<file path="config.mk">
export PLATFORM = ihp-sg13g2
export DESIGN_NAME = conv_loop_controller
export DESIGN_NICKNAME = d
export VERILOG_FILES = /design/src/rtl/conv_ctrl_pkg.sv /design/src/rtl/wrap_counter.sv /design/src/rtl/conv_loop_controller.sv
export SDC_FILE = /design/constraint.sdc
export NUM_CORES = 1
export LEC_CHECK = 0
export BUFFER_PORTS_ARGS = -buffer_cell sg13g2_buf_4
export CAP_MARGIN = 10
export CORE_MARGIN = 20
export CORE_UTILIZATION = 35
export CTS_CLUSTER_DIAMETER = 50
export DETAILED_ROUTE_END_ITERATION = 10
export GPL_ROUTABILITY_DRIVEN = 0
export SETUP_SLACK_MARGIN = 0.3
export SLEW_MARGIN = 25
export SYNTH_ARGS = -nofsm -noshare
export SYNTH_HDL_FRONTEND = slang
export SYNTH_HIERARCHICAL = 1
export SYNTH_SLANG_ARGS = --single-unit
</file>
<file path="constraint.sdc">
create_clock -name clk -period 1 [get_ports clk]
set_clock_uncertainty 0.05 [all_clocks]
set_input_delay 0.2 -clock clk [delete_from_list [all_inputs] [get_ports clk]]
set_output_delay 0.2 -clock clk [all_outputs]
set_load 0.01 [all_outputs]
</file>
<file path="src/rtl/conv_ctrl_pkg.sv">
// Shared types and sizing helpers for the convolution loop controller.
// Related files: wrap_counter.sv, conv_loop_controller.sv.
package conv_ctrl_pkg;

    typedef enum logic [1:0] {
        IDLE  = 2'd0,
        RUN   = 2'd1,
        WRITE = 2'd2
    } ctrl_state_t;

    // A dimension of 1 still needs a 1-bit counter so ports never collapse to zero width.
    function automatic int cw(input int n);
        cw = (n > 1) ? $clog2(n) : 1;
    endfunction

    function automatic int beats_per_output(input int kernel_size, input int in_channels);
        beats_per_output = kernel_size * kernel_size * in_channels;
    endfunction

    localparam int DEF_KERNEL_SIZE          = 3;
    localparam int DEF_INPUT_NB_CHANNELS    = 2;
    localparam int DEF_BEATS_PER_OUTPUT     = beats_per_output(DEF_KERNEL_SIZE, DEF_INPUT_NB_CHANNELS);

endpackage

</file>
<file path="src/rtl/wrap_counter.sv">
// Modulo-MAX loop counter: advances on en, wraps to 0 after MAX-1, flags its last value.
// Chained by the controller via en & last to build nested loops.
module wrap_counter
    import conv_ctrl_pkg::*;
#(
    parameter int MAX = 4
) (
    input  logic                 clk,
    input  logic                 arst_n,
    input  logic                 en,
    input  logic                 clr,
    output logic [cw(MAX)-1:0]   cnt,
    output logic                 last
);

    localparam int CW = cw(MAX);
    localparam logic [CW-1:0] LAST_VAL = CW'(MAX - 1);

    logic [CW-1:0] cnt_r;

    assign cnt  = cnt_r;
    assign last = (cnt_r == LAST_VAL);

    // Counter state: clear wins over advance; wrap happens when advancing from the last value.
    always_ff @(posedge clk or negedge arst_n) begin
        if (!arst_n) begin
            cnt_r <= '0;
        end else if (clr) begin
            cnt_r <= '0;
        end else if (en) begin
            if (last) begin
                cnt_r <= '0;
            end else begin
                cnt_r <= cnt_r + CW'(1);
            end
        end else begin
            cnt_r <= cnt_r;
        end
    end

endmodule

</file>
<file path="src/rtl/conv_loop_controller.sv">
// Convolution loop sequencer: walks y, x, ch_out, ch_in, ky, kx and strobes finished outputs.
// Optional stall counter port enabled by defining CONV_CTRL_STALL_CNT_EN.
module conv_loop_controller
    import conv_ctrl_pkg::*;
#(
    parameter int FEATURE_MAP_WIDTH  = 4,
    parameter int FEATURE_MAP_HEIGHT = 3,
    parameter int INPUT_NB_CHANNELS  = DEF_INPUT_NB_CHANNELS,
    parameter int OUTPUT_NB_CHANNELS = 2,
    parameter int KERNEL_SIZE        = DEF_KERNEL_SIZE
) (
    input  logic                                  clk,
    input  logic                                  arst_n,
    input  logic                                  start,
    output logic                                  running,
    input  logic                                  valid,
    output logic                                  ready,
    output logic                                  mac_en,
    output logic                                  acc_clear,
    output logic                                  output_valid,
    output logic [cw(FEATURE_MAP_WIDTH)-1:0]      output_x,
    output logic [cw(FEATURE_MAP_HEIGHT)-1:0]     output_y,
    output logic [cw(OUTPUT_NB_CHANNELS)-1:0]     output_ch,
    output logic                                  done
`ifdef CONV_CTRL_STALL_CNT_EN
    ,
    output logic [31:0]                           stall_cycles
`endif
);

    localparam int XW  = cw(FEATURE_MAP_WIDTH);
    localparam int YW  = cw(FEATURE_MAP_HEIGHT);
    localparam int COW = cw(OUTPUT_NB_CHANNELS);
    localparam int CIW = cw(INPUT_NB_CHANNELS);
    localparam int KW  = cw(KERNEL_SIZE);

    ctrl_state_t     state_r;
    logic            running_r;
    logic            ready_r;
    logic            output_valid_r;
    logic            acc_clear_r;
    logic            done_r;
    logic [XW-1:0]   output_x_r;
    logic [YW-1:0]   output_y_r;
    logic [COW-1:0]  output_ch_r;

    logic            mac_en_s;
    logic            start_acc_s;
    logic            write_s;
    logic            beat_last_s;
    logic            layer_last_s;

    logic [KW-1:0]   kx_s;
    logic [KW-1:0]   ky_s;
    logic [CIW-1:0]  ci_s;
    logic [COW-1:0]  co_s;
    logic [XW-1:0]   x_s;
    logic [YW-1:0]   y_s;
    logic            kx_last_s;
    logic            ky_last_s;
    logic            ci_last_s;
    logic            co_last_s;
    logic            x_last_s;
    logic            y_last_s;

    // Inner tap/channel values live in the datapath's addressing; only their wrap flags matter here.
    logic            unused_inner_s;
    assign unused_inner_s = ^{kx_s, ky_s, ci_s};

    assign mac_en_s     = valid & ready_r;
    assign start_acc_s  = (state_r == IDLE) & start;
    assign write_s      = (state_r == WRITE);
    assign beat_last_s  = kx_last_s & ky_last_s & ci_last_s;
    assign layer_last_s = co_last_s & x_last_s & y_last_s;

    assign running      = running_r;
    assign ready        = ready_r;
    assign mac_en       = mac_en_s;
    assign acc_clear    = acc_clear_r;
    assign output_valid = output_valid_r;
    assign output_x     = output_x_r;
    assign output_y     = output_y_r;
    assign output_ch    = output_ch_r;
    assign done         = done_r;

    wrap_counter #(.MAX(KERNEL_SIZE)) u_kx (
        .clk(clk), .arst_n(arst_n), .en(mac_en_s), .clr(start_acc_s),
        .cnt(kx_s), .last(kx_last_s)
    );

    wrap_counter #(.MAX(KERNEL_SIZE)) u_ky (
        .clk(clk), .arst_n(arst_n), .en(mac_en_s & kx_last_s), .clr(start_acc_s),
        .cnt(ky_s), .last(ky_last_s)
    );

    wrap_counter #(.MAX(INPUT_NB_CHANNELS)) u_ci (
        .clk(clk), .arst_n(arst_n), .en(mac_en_s & kx_last_s & ky_last_s), .clr(start_acc_s),
        .cnt(ci_s), .last(ci_last_s)
    );

    wrap_counter #(.MAX(OUTPUT_NB_CHANNELS)) u_co (
        .clk(clk), .arst_n(arst_n), .en(write_s), .clr(start_acc_s),
        .cnt(co_s), .last(co_last_s)
    );

    wrap_counter #(.MAX(FEATURE_MAP_WIDTH)) u_x (
        .clk(clk), .arst_n(arst_n), .en(write_s & co_last_s), .clr(start_acc_s),
        .cnt(x_s), .last(x_last_s)
    );

    wrap_counter #(.MAX(FEATURE_MAP_HEIGHT)) u_y (
        .clk(clk), .arst_n(arst_n), .en(write_s & co_last_s & x_last_s), .clr(start_acc_s),
        .cnt(y_s), .last(y_last_s)
    );

    // Control FSM; every output is registered from the state being entered.
    always_ff @(posedge clk or negedge arst_n) begin
        if (!arst_n) begin
            state_r        <= IDLE;
            running_r      <= 1'b0;
            ready_r        <= 1'b0;
            output_valid_r <= 1'b0;
            acc_clear_r    <= 1'b0;
            done_r         <= 1'b0;
            output_x_r     <= '0;
            output_y_r     <= '0;
            output_ch_r    <= '0;
        end else begin
            output_valid_r <= 1'b0;
            acc_clear_r    <= 1'b0;
            done_r         <= 1'b0;
            case (state_r)
                IDLE: begin
                    if (start) begin
                        state_r   <= RUN;
                        running_r <= 1'b1;
                        ready_r   <= 1'b1;
                    end else begin
                        state_r   <= IDLE;
                        running_r <= 1'b0;
                        ready_r   <= 1'b0;
                    end
                end
                RUN: begin
                    if (mac_en_s && beat_last_s) begin
                        state_r        <= WRITE;
                        ready_r        <= 1'b0;
                        output_valid_r <= 1'b1;
                        acc_clear_r    <= 1'b1;
                        done_r         <= layer_last_s;
                        output_x_r     <= x_s;
                        output_y_r     <= y_s;
                        output_ch_r    <= co_s;
                    end else begin
                        state_r <= RUN;
                        ready_r <= 1'b1;
                    end
                end
                WRITE: begin
                    if (layer_last_s) begin
                        state_r   <= IDLE;
                        running_r <= 1'b0;
                        ready_r   <= 1'b0;
                    end else begin
                        state_r   <= RUN;
                        running_r <= 1'b1;
                        ready_r   <= 1'b1;
                    end
                end
                default: begin
                    state_r   <= IDLE;
                    running_r <= 1'b0;
                    ready_r   <= 1'b0;
                end
            endcase
        end
    end

`ifdef CONV_CTRL_STALL_CNT_EN
    logic [31:0] stall_cycles_r;

    assign stall_cycles = stall_cycles_r;

    // Stall accounting: RUN cycles without an input beat, saturating, frozen once the layer ends.
    always_ff @(posedge clk or negedge arst_n) begin
        if (!arst_n) begin
            stall_cycles_r <= 32'd0;
        end else if (start_acc_s) begin
            stall_cycles_r <= 32'd0;
        end else if ((state_r == RUN) && !valid && (stall_cycles_r != 32'hFFFF_FFFF)) begin
            stall_cycles_r <= stall_cycles_r + 32'd1;
        end else begin
            stall_cycles_r <= stall_cycles_r;
        end
    end
`endif

endmodule

</file>
Yosys cells after proc, flatten, opt, wreduce, memory -nomap -nowiden
Cells that the tools add are included.
Widths: inputs -> output; s select.
{ "totals": {"out_inout_bits": 11, "inputBits": 4, "reg_bits": 21, "word_cells": 76} }
{ "op_classes": {"eq_ne": 6, "add_sub_neg": 6, "bitwise_logic": 10, "n_reduce_logical": 9, "n_mux": 31} }
{ "ops": {"columns": ["op", "n"], "rows": [
  ["$mux 2", 13],
  ["$mux 1", 15],
  ["$reduce_bool 2->1", 6],
  ["$and 1x1->1", 10],
  ["$eq 2x2->1 const B", 5],
  ["$add 2x1->2 const B", 4],
  ["$pmux 1 s3", 2],
  ["$pmux 2 s3", 1],
  ["$add 1x1->1 const B", 2],
  ["$eq 2x1->1 const B", 1],
  ["$logic_not 2->1", 1],
  ["$reduce_and 2->1", 1],
  ["$logic_and 1x1->1", 1]
]} }

Logic depth before layout (Yosys ltp)
Gate-level depths: netlist of the first run.
{ "depth": {"depth_word": 6, "mapped_depth": 6, "mapped_depth_nobuf": 6} }

Modules after synthesis
The synthesis of the first run kept the hierarchy.
{ "modules_own_cells": {"columns": ["mod", "area_each_um2", "seq_area_each_um2", "cells_per_inst", "n_inst"], "rows": [
  ["conv_loop_controller", 722.1, 440.9, 36, 1],
  ["wrap_counter at u_kx ...", 176.0, 98.0, 9, 3],
  ["wrap_counter at u_x", 174.2, 98.0, 9, 1],
  ["wrap_counter at u_ci ...", 78.0, 49.0, 4, 2]
]} }

Worst setup path before layout of the first run
No wires, ideal clock.
{ "synth_path": {"kind": "register to register", "from": "register state_r[0]", "to": "register u_x.cnt_r[1], in the netlist u_x/cnt[1]", "t_arrival_ns": 0.932, "n_path_buf": 0, "setup_ns": 0.122, "required_ns": 0.828, "period_less_slack_ns": 1.105, "stages_incl_launch_ff": 4, "slack_ns": -0.105, "path_cell_list": "dfrbpq_1 -> nor3_1 -> nor2_1 -> mux2_1"} }
{ "synth_via": {"elab_chain_cells": 3, "elab_cells_between_ends": 6, "cone_classes": "eq/ne: 1; mux: 1; bitwise: 2; reduce/logical: 2"} }
{ "synth_lines": {"columns": ["item", "line", "rtl"], "rows": [
  ["start: declaration", "conv_loop_controller.sv:37", "ctrl_state_t state_r;"],
  ["start signal: assignment", "conv_loop_controller.sv:119", "state_r <= IDLE;"],
  ["start signal: assignment", "conv_loop_controller.sv:135", "state_r <= RUN;"],
  ["start signal: assignment", "conv_loop_controller.sv:139", "state_r <= IDLE;"],
  ["$logic_not 2->1 (*)", "conv_loop_controller.sv:71", "assign start_acc_s = (state_r == IDLE) & start;"],
  ["$and 1x1->1 (*)", "conv_loop_controller.sv:71", null],
  ["net start_acc_s", "conv_loop_controller.sv:48", "logic start_acc_s;"],
  ["$mux 2 / $reduce_bool 2->1 (equally long branches)", null, null],
  ["end signal: assignment", "wrap_counter.sv:34", "cnt_r <= cnt_r + CW'(1);"],
  ["end signal: assignment", "wrap_counter.sv:37", "cnt_r <= cnt_r;"],
  ["end: declaration", "wrap_counter.sv:19", "logic [CW-1:0] cnt_r;"]
]} }
The timed path passes the listed nets; every way through them passes the cells marked *.
A chain may end at the register's enable or synchronous reset.

Final worst setup path of the first run
{ "layout_path": {"from": "register state_r[0]", "to": "register u_y.cnt_r[0], in the netlist u_y/cnt[0]"} }
{ "layout_via": {"elab_chain_cells": 4, "elab_cells_between_ends": 7, "cone_classes": "eq/ne: 1; mux: 1; bitwise: 3; reduce/logical: 2"} }
{ "layout_lines": {"columns": ["item", "line", "rtl"], "rows": [
  ["$eq 2x2->1", "conv_loop_controller.sv:72", "assign write_s = (state_r == WRITE);"],
  ["net write_s", "conv_loop_controller.sv:49", "logic write_s;"],
  ["$and 1x1->1 (2 in a row)", "conv_loop_controller.sv:112", ".clk(clk), .arst_n(arst_n), .en(write_s & co_last_s & x_last_s), .clr(start_acc_s),"],
  ["$reduce_bool 2->1 (no line)", null, null],
  ["end signal: assignment", "wrap_counter.sv:34", null],
  ["end signal: assignment", "wrap_counter.sv:37", null],
  ["end: declaration", "wrap_counter.sv:19", null]
]} }
The timed path passes the listed nets, and every way through them passes these cells.

==> summary.md, run 1 <==
| Metric | Value |
|---|---|
| Share of the synthesized area in the top cell type | `58.9%` |
| Metal3 Use GR | `6.37%` |
| DR iter-0 viols | `55` |
| Total GRT Usage | `4.10%` |
| Final net count | `129` |
| Metal4 usage | `0%` |
| Synth Register Bits | `19` |
| Power per cell area | `between 900 and 1000 nW/µm²` |
| Reg2Reg Setup Slack | `0.04 ns` |
| Die Span Y | `between 100 and 150 µm` |
| Period utilisation layout | `95.6%` |
| Worst setup path class | `flop to flop` |
| Place WS | `0.00419 ns` |
| Hold buffer count at CTS | `0` |
| Clock sink total | `19` |
| Nature of the critical path endpoint | `flop` |
| I/O Buffers | `14` |
| Worst vdd ir | `5.80 mV` |
| Drt first pass iters | `4` |
| Routed length per instance | `about 24 µm` |
| Core area | `4290 µm²` |
| First-pass GRT wire length | `4.74 mm` |
| Required @ worst endpoint | `1.04 ns` |
| Gr busiest metal | `Metal2` |
| Count leader, synth | `dfrbpq_1` |
| Starting Density | `36.9%` |
| Clock transition at path regs | `0.06 ns` |
| Largest family of logic cells by synthesized area | `simple AND/OR/NAND/NOR gates` |
| Total of max-cap violations | `0` |
| Antenna Cells | `0` |
| Critical Path Fanout Max | `4` |
| Area contributors post-synth | `dfrbpq_1 59%, mux2_1 10%, nand3b_1 4.0%` |
| GRT overflow | `0` |
| Setup violations, final | `0` |
| Post-synthesis simple-gate area fraction | `about 23%` |
| Slew HR | `93.6%` |
| Total Power | `2.25 mW` |
| Final ANT Viol Nets | `0` |
| Hold WC Path Type | `input pin to asynchronous set/reset pin` |
| Peak Freq | `1.05 GHz` |
| Syn_area_per_cell | `19.8 µm²` |
| H-Tree Level Count | `2` |
| Tap Cells | `0` |
| Global Route Metal2 Usage | `10.6%` |
| Sequential-to-total area share from yosys stat | `~59%` |
| Ys Warns | `9` |
| Reg2reg start | `state_r[0]` |
| Clock Latency Late Sink | `0.20 ns` |
| DR DRC count | `0` |
| Initial antenna violation count | `0` |
| DRT Wirelength | `about 3.0 mm` |
| Leakage | `between 100 and 150 nW` |
| Total CTS buffers | `5` |
| Path depth of the worst reg2reg path | `7` |
| Chip width | `107 µm` |
| Post-synthesis mux area share | `10.3%` |
| RR Endpoint | `u_y/cnt[0]` |
| Vias per cell | `5.41` |
| Xor/xnor share of the synthesized area | `2.76%` |
| Critical Path Start Type | `flop` |
| DP Wirelength | `2.02 mm` |
| Slew @ Worst Pin | `0.161 ns` |
| Synth cell types | `17` |
| Largest net degree at the start of global routing | `9` |
| Ratio of cells with drive above 1 in the final layout | `48.8%` |
| Compound-gate portion of the synthesized area | `2.87%` |
| Vias post-DR | `676` |
| Final Hold Vio Count | `0` |
| Final-report max-slew violation count | `0` |
| Most used DFF post-synth | `dfrbpq_1` |
| Pins over their fanout limit | `0` |
| Status | `finished clean` |
| Num rows | `17` |
| Crit path DAT | `0.99 ns` |
| Syn Inst Count | `80` |
| RSZ-0062 raised after global routing | `yes` |
| IO Pins | `15` |
| Leading area contributor after synthesis | `dfrbpq_1` |
| Mapped Area | `1580 µm²` |
| Net Count, Synth | `84` |
| CTS root buf | `buf_2` |
| Most instantiated cells after synthesis | `19 x dfrbpq_1, 9 x mux2_1, 6 x nand2b_1` |
| Worst hold margin | `0.156 ns` |
| Area Overhead vs Synth | `44.8%` |
| Clk buf depth | `2` |
| Setup WS post-layout | `0.0442 ns` |
| Min Tclk post-route | `0.956 ns` |
| Vias in the first global route | `741` |
| Die area | `11500 µm²` |
| CTS tree | `built` |
==> per-layer routing <==
layer	vias to the layer above	routed length, µm
Metal1	368	-
Metal2	296	1720
Metal3	12	1170
Metal4	0	75
Metal5	-	0
==> report_power, final <==
| group | internal [mW] | switching, mW |
|---|---|---|
| combinational | 0.345 | 0.170 |
| sequential | 1.33 | 0.120 |
| clock | 0.114 | 0.172 |
| total | 1.79 | 0.462 |
==> stage by stage <==
stage,utilization (%),instance area [µm²],instances,setup TNS (ns)
6_report,53.4,2290,125,0
5_1_grt,53.4,2290,125,-0.0329
4_1_cts,50.5,2170,120,0
3_5_place_dp,43.6,1870,100,0
3_3_place_gp,43.6,1870,100,0
2_1_floorplan,-,1620,80,0
==> cell usage in the layout, fill, tap and decap left out <==
cell type and instances:
and2_1 2, nor3_2 2, nor2b_1 2, and2_2 3
nand3b_1 5, xnor2_1 3, buf_2 11, dfrbpq_2 12
nand3_1 3, inv_1 2, dfrbpq_1 7, a21oi_1 3
nand2b_1 6, o21ai_1 2, inv_2 1, buf_4 6
nand2_1 1, buf_1 15, nor2b_2 3, nor2_1 4
mux2_1 9, nor2_2 5, buf_8 15, nand2_2 2
inv_8 1
==> registers in the layout, summed over array words and instances (netlist names), 2 cells and up <==
| register | count |
|---|---|
| u_ky/cnt | 2 |
| u_y/cnt | 2 |
| output_y | 2 |
| u_x/cnt | 2 |
| u_kx/cnt | 2 |
| output_x | 2 |
==> worst max-delay path, cell delays in order, from the launching register on <==
cell and delay, ns:
dfrbpq_2 0.21, buf_8 0.08, nor2b_2 0.06, and2_2 0.11, and2_2 0.11, nand2b_1 0.06
mux2_1 0.13, nor2_2 0.04
==> cell type report <==
type	count	area [µm²]
inverter	3	30.8
sequential	19	953
clock inverter	1	5.44
timing repair buffer	41	597
multi-input combinational	55	650
fill	239	2000
clock buffer	6	52.6
==> worst max-delay path by stage <==
stage | start | end | slack, ns
after floorplan | acc_clear | u_y/cnt[0] | 0.05
after global placement | u_ky/cnt[1] | output_y[0] | 0.04
after detailed placement | u_ky/cnt[1] | output_x[1] | 0.004
after CTS | state_r[0] | u_y/cnt[0] | 0.04
after global routing | state_r[0] | u_y/cnt[0] | -0.02
final | state_r[0] | u_y/cnt[0] | 0.04
==> kinds of logic after synthesis <==
| logic type | count (synthesis) |
|---|---|
| mux | 9 |
| compound gates | 5 |
| flops | 19 |
| simple gates | 38 |
| xor+xnor | 3 |
| buf+inv | 6 |
==> timing repair <==
item	4_1_cts	5_1_grt
resized for setup	22	15
gates cloned	0	0
setup endpoints to repair	30	30
setup buffers	13	5
pin swaps	2	2
Power figures use the tool's default switching activity.
==> run 2, diff against run 1 <==
--- a/config.mk
+++ b/config.mk
@@ -7,10 +7,10 @@
 export LEC_CHECK = 0
 export BUFFER_PORTS_ARGS = -buffer_cell sg13g2_buf_4
 export CAP_MARGIN = 10
-export CORE_MARGIN = 20
-export CORE_UTILIZATION = 35
+export CORE_AREA = 20 20 83 86
 export CTS_CLUSTER_DIAMETER = 50
 export DETAILED_ROUTE_END_ITERATION = 10
+export DIE_AREA = 0 0 103 106
 export GPL_ROUTABILITY_DRIVEN = 0
 export SETUP_SLACK_MARGIN = 0.3
 export SLEW_MARGIN = 25
==> run 2 against run 1 <==
Against the previous run:
- routed wire length is 0.67% higher
- critical path type is now flop to primary output
- critical endpoint is now mac_en
- via count is 3.1% higher
- first-iteration DRC count is 45% lower
==> summary.md, run 2 (synthesized netlist as in run 1, its figures left out) <==
| Metric | Value |
|---|---|
| Ratio of cells with drive above 1 in the final layout | `45.8%` |
| Core area | `3770 µm²` |
| Slew @ Worst Pin | `between 0.1 and 0.15 ns` |
| Setup violations, final | `0` |
| Critical path origin | `state_r[0]` |
| Crit path DAT | `0.74 ns` |
| Fillers | `194` |
| Seq pwr share | `between 60 and 70%` |
| Routed wl Metal3 | `between 1 and 1.5 mm` |
| Worst hold margin | `0.156 ns` |
| RSZ-0062 raised after global routing | `yes` |
| Final-report max-slew violation count | `0` |
| Chip width | `103 µm` |
| Path depth of the worst reg2reg path | `7` |
| Largest net degree at the start of global routing | `8` |
| Clk buf depth | `2` |
| Hold WC Path Type | `input pin to asynchronous set/reset pin` |
| Slew HR | `94.5%` |
| Status | `finished clean` |
| Critical Path Fanout Max | `2` |
| Area Overhead vs Synth | `48.3%` |
| DR DRC count | `0` |
| Final ANT Viol Nets | `0` |
| Total of max-cap violations | `0` |
| I/O Buffers | `14` |
| Metal4 Wirelength | `~61 µm` |
| Total GRT Usage | `4.04%` |
| Setup WS post-layout | `0.0121 ns` |
| Logic pwr share | `between 20% and 30%` |
| Internal | `1.81 mW` |
| Power per cell area | `just under 1000 nW/µm²` |
| Final Hold Vio Count | `0` |
| Clock sink total | `19` |
| Clock transition at path regs | `approximately 0.06 ns` |
| Peak Freq | `1.01 GHz` |
| Switching power | `between 0.4 and 0.5 mW` |
| Clock Power Share | `between 10% and 20%` |
| Pins over their fanout limit | `0` |
| CTS tree | `built` |
| GRT overflow | `0` |
| First-pass GRT wire length | `4.53 mm` |
| Num rows | `16` |
| Vias per cell | `between 5 and 6` |
| RR Endpoint | `u_y/cnt[0]` |
| Leakage | `110 nW` |
| Reg2reg start | `state_r[0]` |
| IO Pins | `15` |
| Hold buffer count at CTS | `0` |
| Worst setup path class | `flop to primary output` |
| Routed length per instance | `22.8 µm` |
| CTS root buf | `buf_2` |
| Tap Cells | `0` |
| Commonest non-fill, non-tap cell in the layout | `buf_1` |
| Commonest non-fill, non-tap cells in the layout | `21 x buf_1, 16 x buf_8, 11 x dfrbpq_2` |
| Worst setup endpoint | `mac_en` |
| Period utilisation layout | `a little over nine tenths` |
| Min Tclk post-route | `approximately 0.99 ns` |
| Clock Latency Late Sink | `~0.19 ns` |
| Starting Density | `41.9%` |
| Required @ worst endpoint | `0.75 ns` |
| DRT Wirelength | `between 2 and 3 mm` |
| Total Power | `2.27 mW` |
| Die area | `~11000 µm²` |
| H-Tree Level Count | `2` |
| Vias post-DR | `697` |
| Final net count | `approximately 140` |
| Initial antenna violation count | `0` |
| Reg2Reg Setup Slack | `0.03 ns` |
| Wl on Metal2 | `1.77 mm` |
| Drt first pass iters | `4` |
| Sw frac | `20.3%` |
| Antenna Cells | `0` |
| Vias in the first global route | `704` |
| DP Wirelength | `1.87 mm` |
| Nature of the critical path endpoint | `primary output` |
| Critical Path Start Type | `flop` |
| Place WS | `-0.0301 ns` |
| Die Span Y | `106 µm` |
| Worst vdd ir | `18.4 mV` |
| Total CTS buffers | `5` |
| DR iter-0 viols | `30` |
-- run 2: layout make-up --
| class | count | area (µm²) | area share [%] |
|---|---|---|---|
| timing repair buffer | 47 | 655 | 27.9 |
| multi-input combinational | 55 | 650 | 27.7 |
| clock inverter | 1 | 5.44 | 0.232 |
| inverter | 3 | 30.8 | 1.32 |
| sequential | 19 | 951 | 40.6 |
| clock buffer | 6 | 52.6 | 2.24 |
-- run 2: power by group through the flow --
| stage | clock network [mW] | logic (mW) | registers (mW) |
|---|---|---|---|
| floorplan | 0 | 0.279 | 1.42 |
| global route | 0.312 | 0.592 | 1.46 |
| global placement | 0 | 0.392 | 1.44 |
| finish | 0.281 | 0.543 | 1.44 |
| CTS | 0.287 | 0.504 | 1.44 |
| detailed placement | 0 | 0.397 | 1.44 |
-- run 2: worst min path at each step --
stage	to	slack [ns]	depth (start not counted)
global route	u_y/cnt[1]	0.14	1
finish	u_y/cnt[1]	0.16	1
global placement	u_ci/cnt	0.25	2
detailed placement	u_ci/cnt	0.25	2
floorplan	u_ci/cnt	0.24	2
CTS	u_y/cnt[1]	0.15	1
-- run 2: per-layer routing --
layer	part of all wire (%)	global-route usage, %
Metal2	59	11.4
Metal4	2.0	0
Metal5	0	0
Metal3	39	5.66
-- run 2: through the flow --
stage	area, µm²	setup TNS [ns]	cells	utilization (%)
2_1_floorplan	1620	0	80	-
3_3_place_gp	1880	-0.0351	101	49.7
3_5_place_dp	1880	-0.144	101	49.7
4_1_cts	2200	0	121	58.2
5_1_grt	2340	-0.142	131	62.1
6_report	2340	0	131	62.1
-- run 2: repair_timing --
item                                    4_1_cts  5_1_grt
pin swaps                                     4        8
setup buffers                                13       10
endpoints found under the setup margin       30       30
cloned                                        0        0
gates resized for setup                      27       10
-- run 2: worst max-delay path, stage by stage (launching register included) --
cell and delay, ns:
dfrbpq_2 0.21, buf_1 0.09, nand2_2 0.07, inv_2 0.05
buf_8 0.07, buf_8 0.06
==> run 3, diff against run 2 <==
--- a/config.mk
+++ b/config.mk
@@ -12,9 +12,9 @@
 export DETAILED_ROUTE_END_ITERATION = 10
 export DIE_AREA = 0 0 103 106
 export GPL_ROUTABILITY_DRIVEN = 0
+export PLACE_DENSITY = 0.65
 export SETUP_SLACK_MARGIN = 0.3
 export SLEW_MARGIN = 25
 export SYNTH_ARGS = -nofsm -noshare
 export SYNTH_HDL_FRONTEND = slang
-export SYNTH_HIERARCHICAL = 1
 export SYNTH_SLANG_ARGS = --single-unit
==> run 3 against run 2 <==
Against the previous run:
- synthesized area is 2.0% higher
- critical endpoint is now done
- via count is 21% higher
- the flow now finishes with violations (setup timing)
- clock power about the same
- flip-flop and latch count unchanged
- core utilization is 5.7 points higher
- clock-buffer cell count did not move
- non-clock buffer count is 8 higher
- register-to-register slack got worse by 0.07 ns
- cell count up 14%
- sequential share of layout area decreased by 3.4 points
==> summary.md, run 3 <==
| Metric | Value |
|---|---|
| Count leader, synth | `dfrbpq_1` |
| Core area | `3770 µm²` |
| Commonest non-fill, non-tap cells in the layout | `24 x buf_1, 16 x buf_2, 16 x buf_8` |
| Setup WS post-layout | `-0.0394 ns` |
| Commonest non-fill, non-tap cell in the layout | `buf_1` |
| Crit path DAT | `~1.1 ns` |
| CTS tree | `built` |
| Die area | `10900 µm²` |
| Slew @ Worst Pin | `0.166 ns` |
| Clock Latency Late Sink | `0.19 ns` |
| Failing checks | `setup timing` |
| DR DRC count | `0` |
| Vias per cell | `~5.7` |
| Status | `finished with violations` |
| Most used DFF post-synth | `dfrbpq_1` |
| DP Wirelength | `2.27 mm` |
| Worst setup path class | `flop to flop` |
| Largest net degree at the start of global routing | `9` |
| CTS root buf | `buf_2` |
| Hold WC Path Type | `input pin to asynchronous set/reset pin` |
| CP peak stage delay | `0.20 ns` |
| Hold buffer count at CTS | `0` |
| Final Hold Vio Count | `0` |
| Total CTS buffers | `5` |
| Ratio of cells with drive above 1 in the final layout | `45.0%` |
| Cell area after layout | `2560 µm²` |
| Nature of the critical path endpoint | `flop` |
| Syn_area_per_cell | `about 18 µm²` |
| H-Tree Level Count | `2` |
| Required @ worst endpoint | `between 1 and 1.5 ns` |
| Worst hold margin | `around 0.15 ns` |
| Tap Cells | `0` |
| Clock transition at path regs | `0.06 ns` |
| Place WS | `-0.121 ns` |
| CP bufs+invs | `2` |
| Syn Inst Count | `89` |
| Final ANT Viol Nets | `0` |
| Num rows | `16` |
| DRT Wirelength | `3.39 mm` |
| Share of the synthesized area in the top cell type | `57.8%` |
| Synth cell types | `20` |
| Drt first pass iters | `4` |
| Clk buf depth | `2` |
| Initial antenna violation count | `0` |
| Vias in the first global route | `approximately 850` |
| Synth Register Bits | `19` |
| Min Tclk post-route | `1.04 ns` |
| Fillers | `~180` |
| Crit path cell chain | `and2_2 -> nand3_1 -> buf_2 -> buf_8 -> nor4_2 -> and2_1` |
| Period utilisation layout | `104%` |
| Antenna Cells | `0` |
| Clock sink total | `19` |
| Final net count | `153` |
| Top delay family on crit path | `simple AND/OR/NAND/NOR gates` |
| IO Pins | `15` |
| DR iter-0 viols | `39` |
| Total GRT Usage | `4.52%` |
| Worst vdd ir | `9.29 mV` |
| I/O Buffers | `14` |
| Critical Path Start Type | `flop` |
| Die Span Y | `106 µm` |
| Chip width | `103 µm` |
| Vias post-DR | `843` |
| Ys Warns | `1` |
| Pins over their fanout limit | `0` |
| GRT overflow | `0` |
| Post-Place Cell Area | `a little under 2000 µm²` |
| Total of max-cap violations | `0` |
| Power per cell area | `1020 nW/µm²` |
| Mapped Area | `1610 µm²` |
| Starting Density | `a little over two fifths` |
| Layout Cells excl Fill | `between 100 and 150` |
| Critical Path Fanout Max | `5` |
| Most instantiated cells after synthesis | `19 x dfrbpq_1, 9 x inv_1, 8 x nand2_1, 8 x o21ai_1, 7 x mux2_1` |
| Final-report max-slew violation count | `0` |
| Setup violations, final | `7` |
| Area Overhead vs Synth | `58.9%` |
| Sequential-to-total area share from yosys stat | `57.8%` |
| Slew HR | `93.4%` |
| Net Count, Synth | `93` |
| Slowest CP cell | `dfrbpq_2` |
| Routed length per instance | `22.7 µm` |
| Total Power | `roughly 2.6 mW` |
| Leakage | `between 90 and 100 nW` |
| Leading area contributor after synthesis | `dfrbpq_1` |
| RSZ-0062 raised after global routing | `yes` |
| Placed Cells | `117` |
| Area contributors post-synth | `dfrbpq_1 58%, mux2_1 7.9%, o21ai_1 4.5%` |
| First-pass GRT wire length | `5.20 mm` |
| Peak Freq | `0.962 GHz` |
## run 3: cell count changes after synthesis, moves of 3 or more
cell / delta
nand2_1: +6
nor2_2: -4
nand2b_1: -3
and2_1: -3
a22oi_1: +3
nor2b_1: -3
inv_1: +6
nor4_1: +3
o21ai_1: +6
nand3b_1: -5
## run 3: logic make-up after synthesis
logic type,count (synthesis),synth area share [%]
compound gates,17,10.4
xor+xnor,1,0.901
buf+inv,11,3.94
flops,19,57.8
mux,7,7.88
simple gates,34,19.1
## run 3: layout make-up
cell class	instances	area (µm²)	area share [%]
Clock buffer	6	52.6	2.06
Multi-Input combinational cell	59	709	27.7
Sequential cell	19	951	37.1
Inverter	9	63.5	2.48
Clock inverter	1	5.44	0.213
Timing Repair Buffer	55	778	30.4
## run 3: through the flow
| stage | utilization (%) | setup TNS (ns) |
|---|---|---|
| after floorplan | - | -0.808 |
| after global placement | 51.2 | -0.706 |
| after detailed placement | 51.2 | -0.804 |
| after CTS | 61.5 | -0.0649 |
| after global routing | 67.8 | -0.516 |
| final | 67.8 | -0.152 |
## run 3: worst paths after layout
path / cells past startpoint / end / start / slack, ns
worst max-delay path: 6 / done / state_r[0] / -0.04
worst min-delay path: 1 / done / arst_n / 0.15
worst max register to register: 6 / done / state_r[0] / -0.04
worst min register to register: 2 / running / running / 0.28
max in group asynchronous: 2 / output_ch / arst_n / 0.55
min in group clk: 4 / u_ky.cnt[0] / start / 0.22
## run 3: repair_timing
action | CTS | global route
setup buffers | 16 | 9
gates resized for setup | 34 | 27
endpoints found under the setup margin | 30 | 30
pin swaps | 5 | 11
## run 3: metal layers
layer	up-vias	share of wire [%]	routed length, µm	track usage [%]
Metal3	18	39	1330	6.85
Metal5	-	0	0	0
Metal2	387	58	1950	11.9
Metal1	438	-	-	-
Metal4	0	3.2	108	0.138
## run 3: where the power goes
part	total (mW)	switching [mW]	internal (mW)
registers	1.43	0.120	1.31
logic	0.919	0.344	0.575
clock network	0.279	0.165	0.114
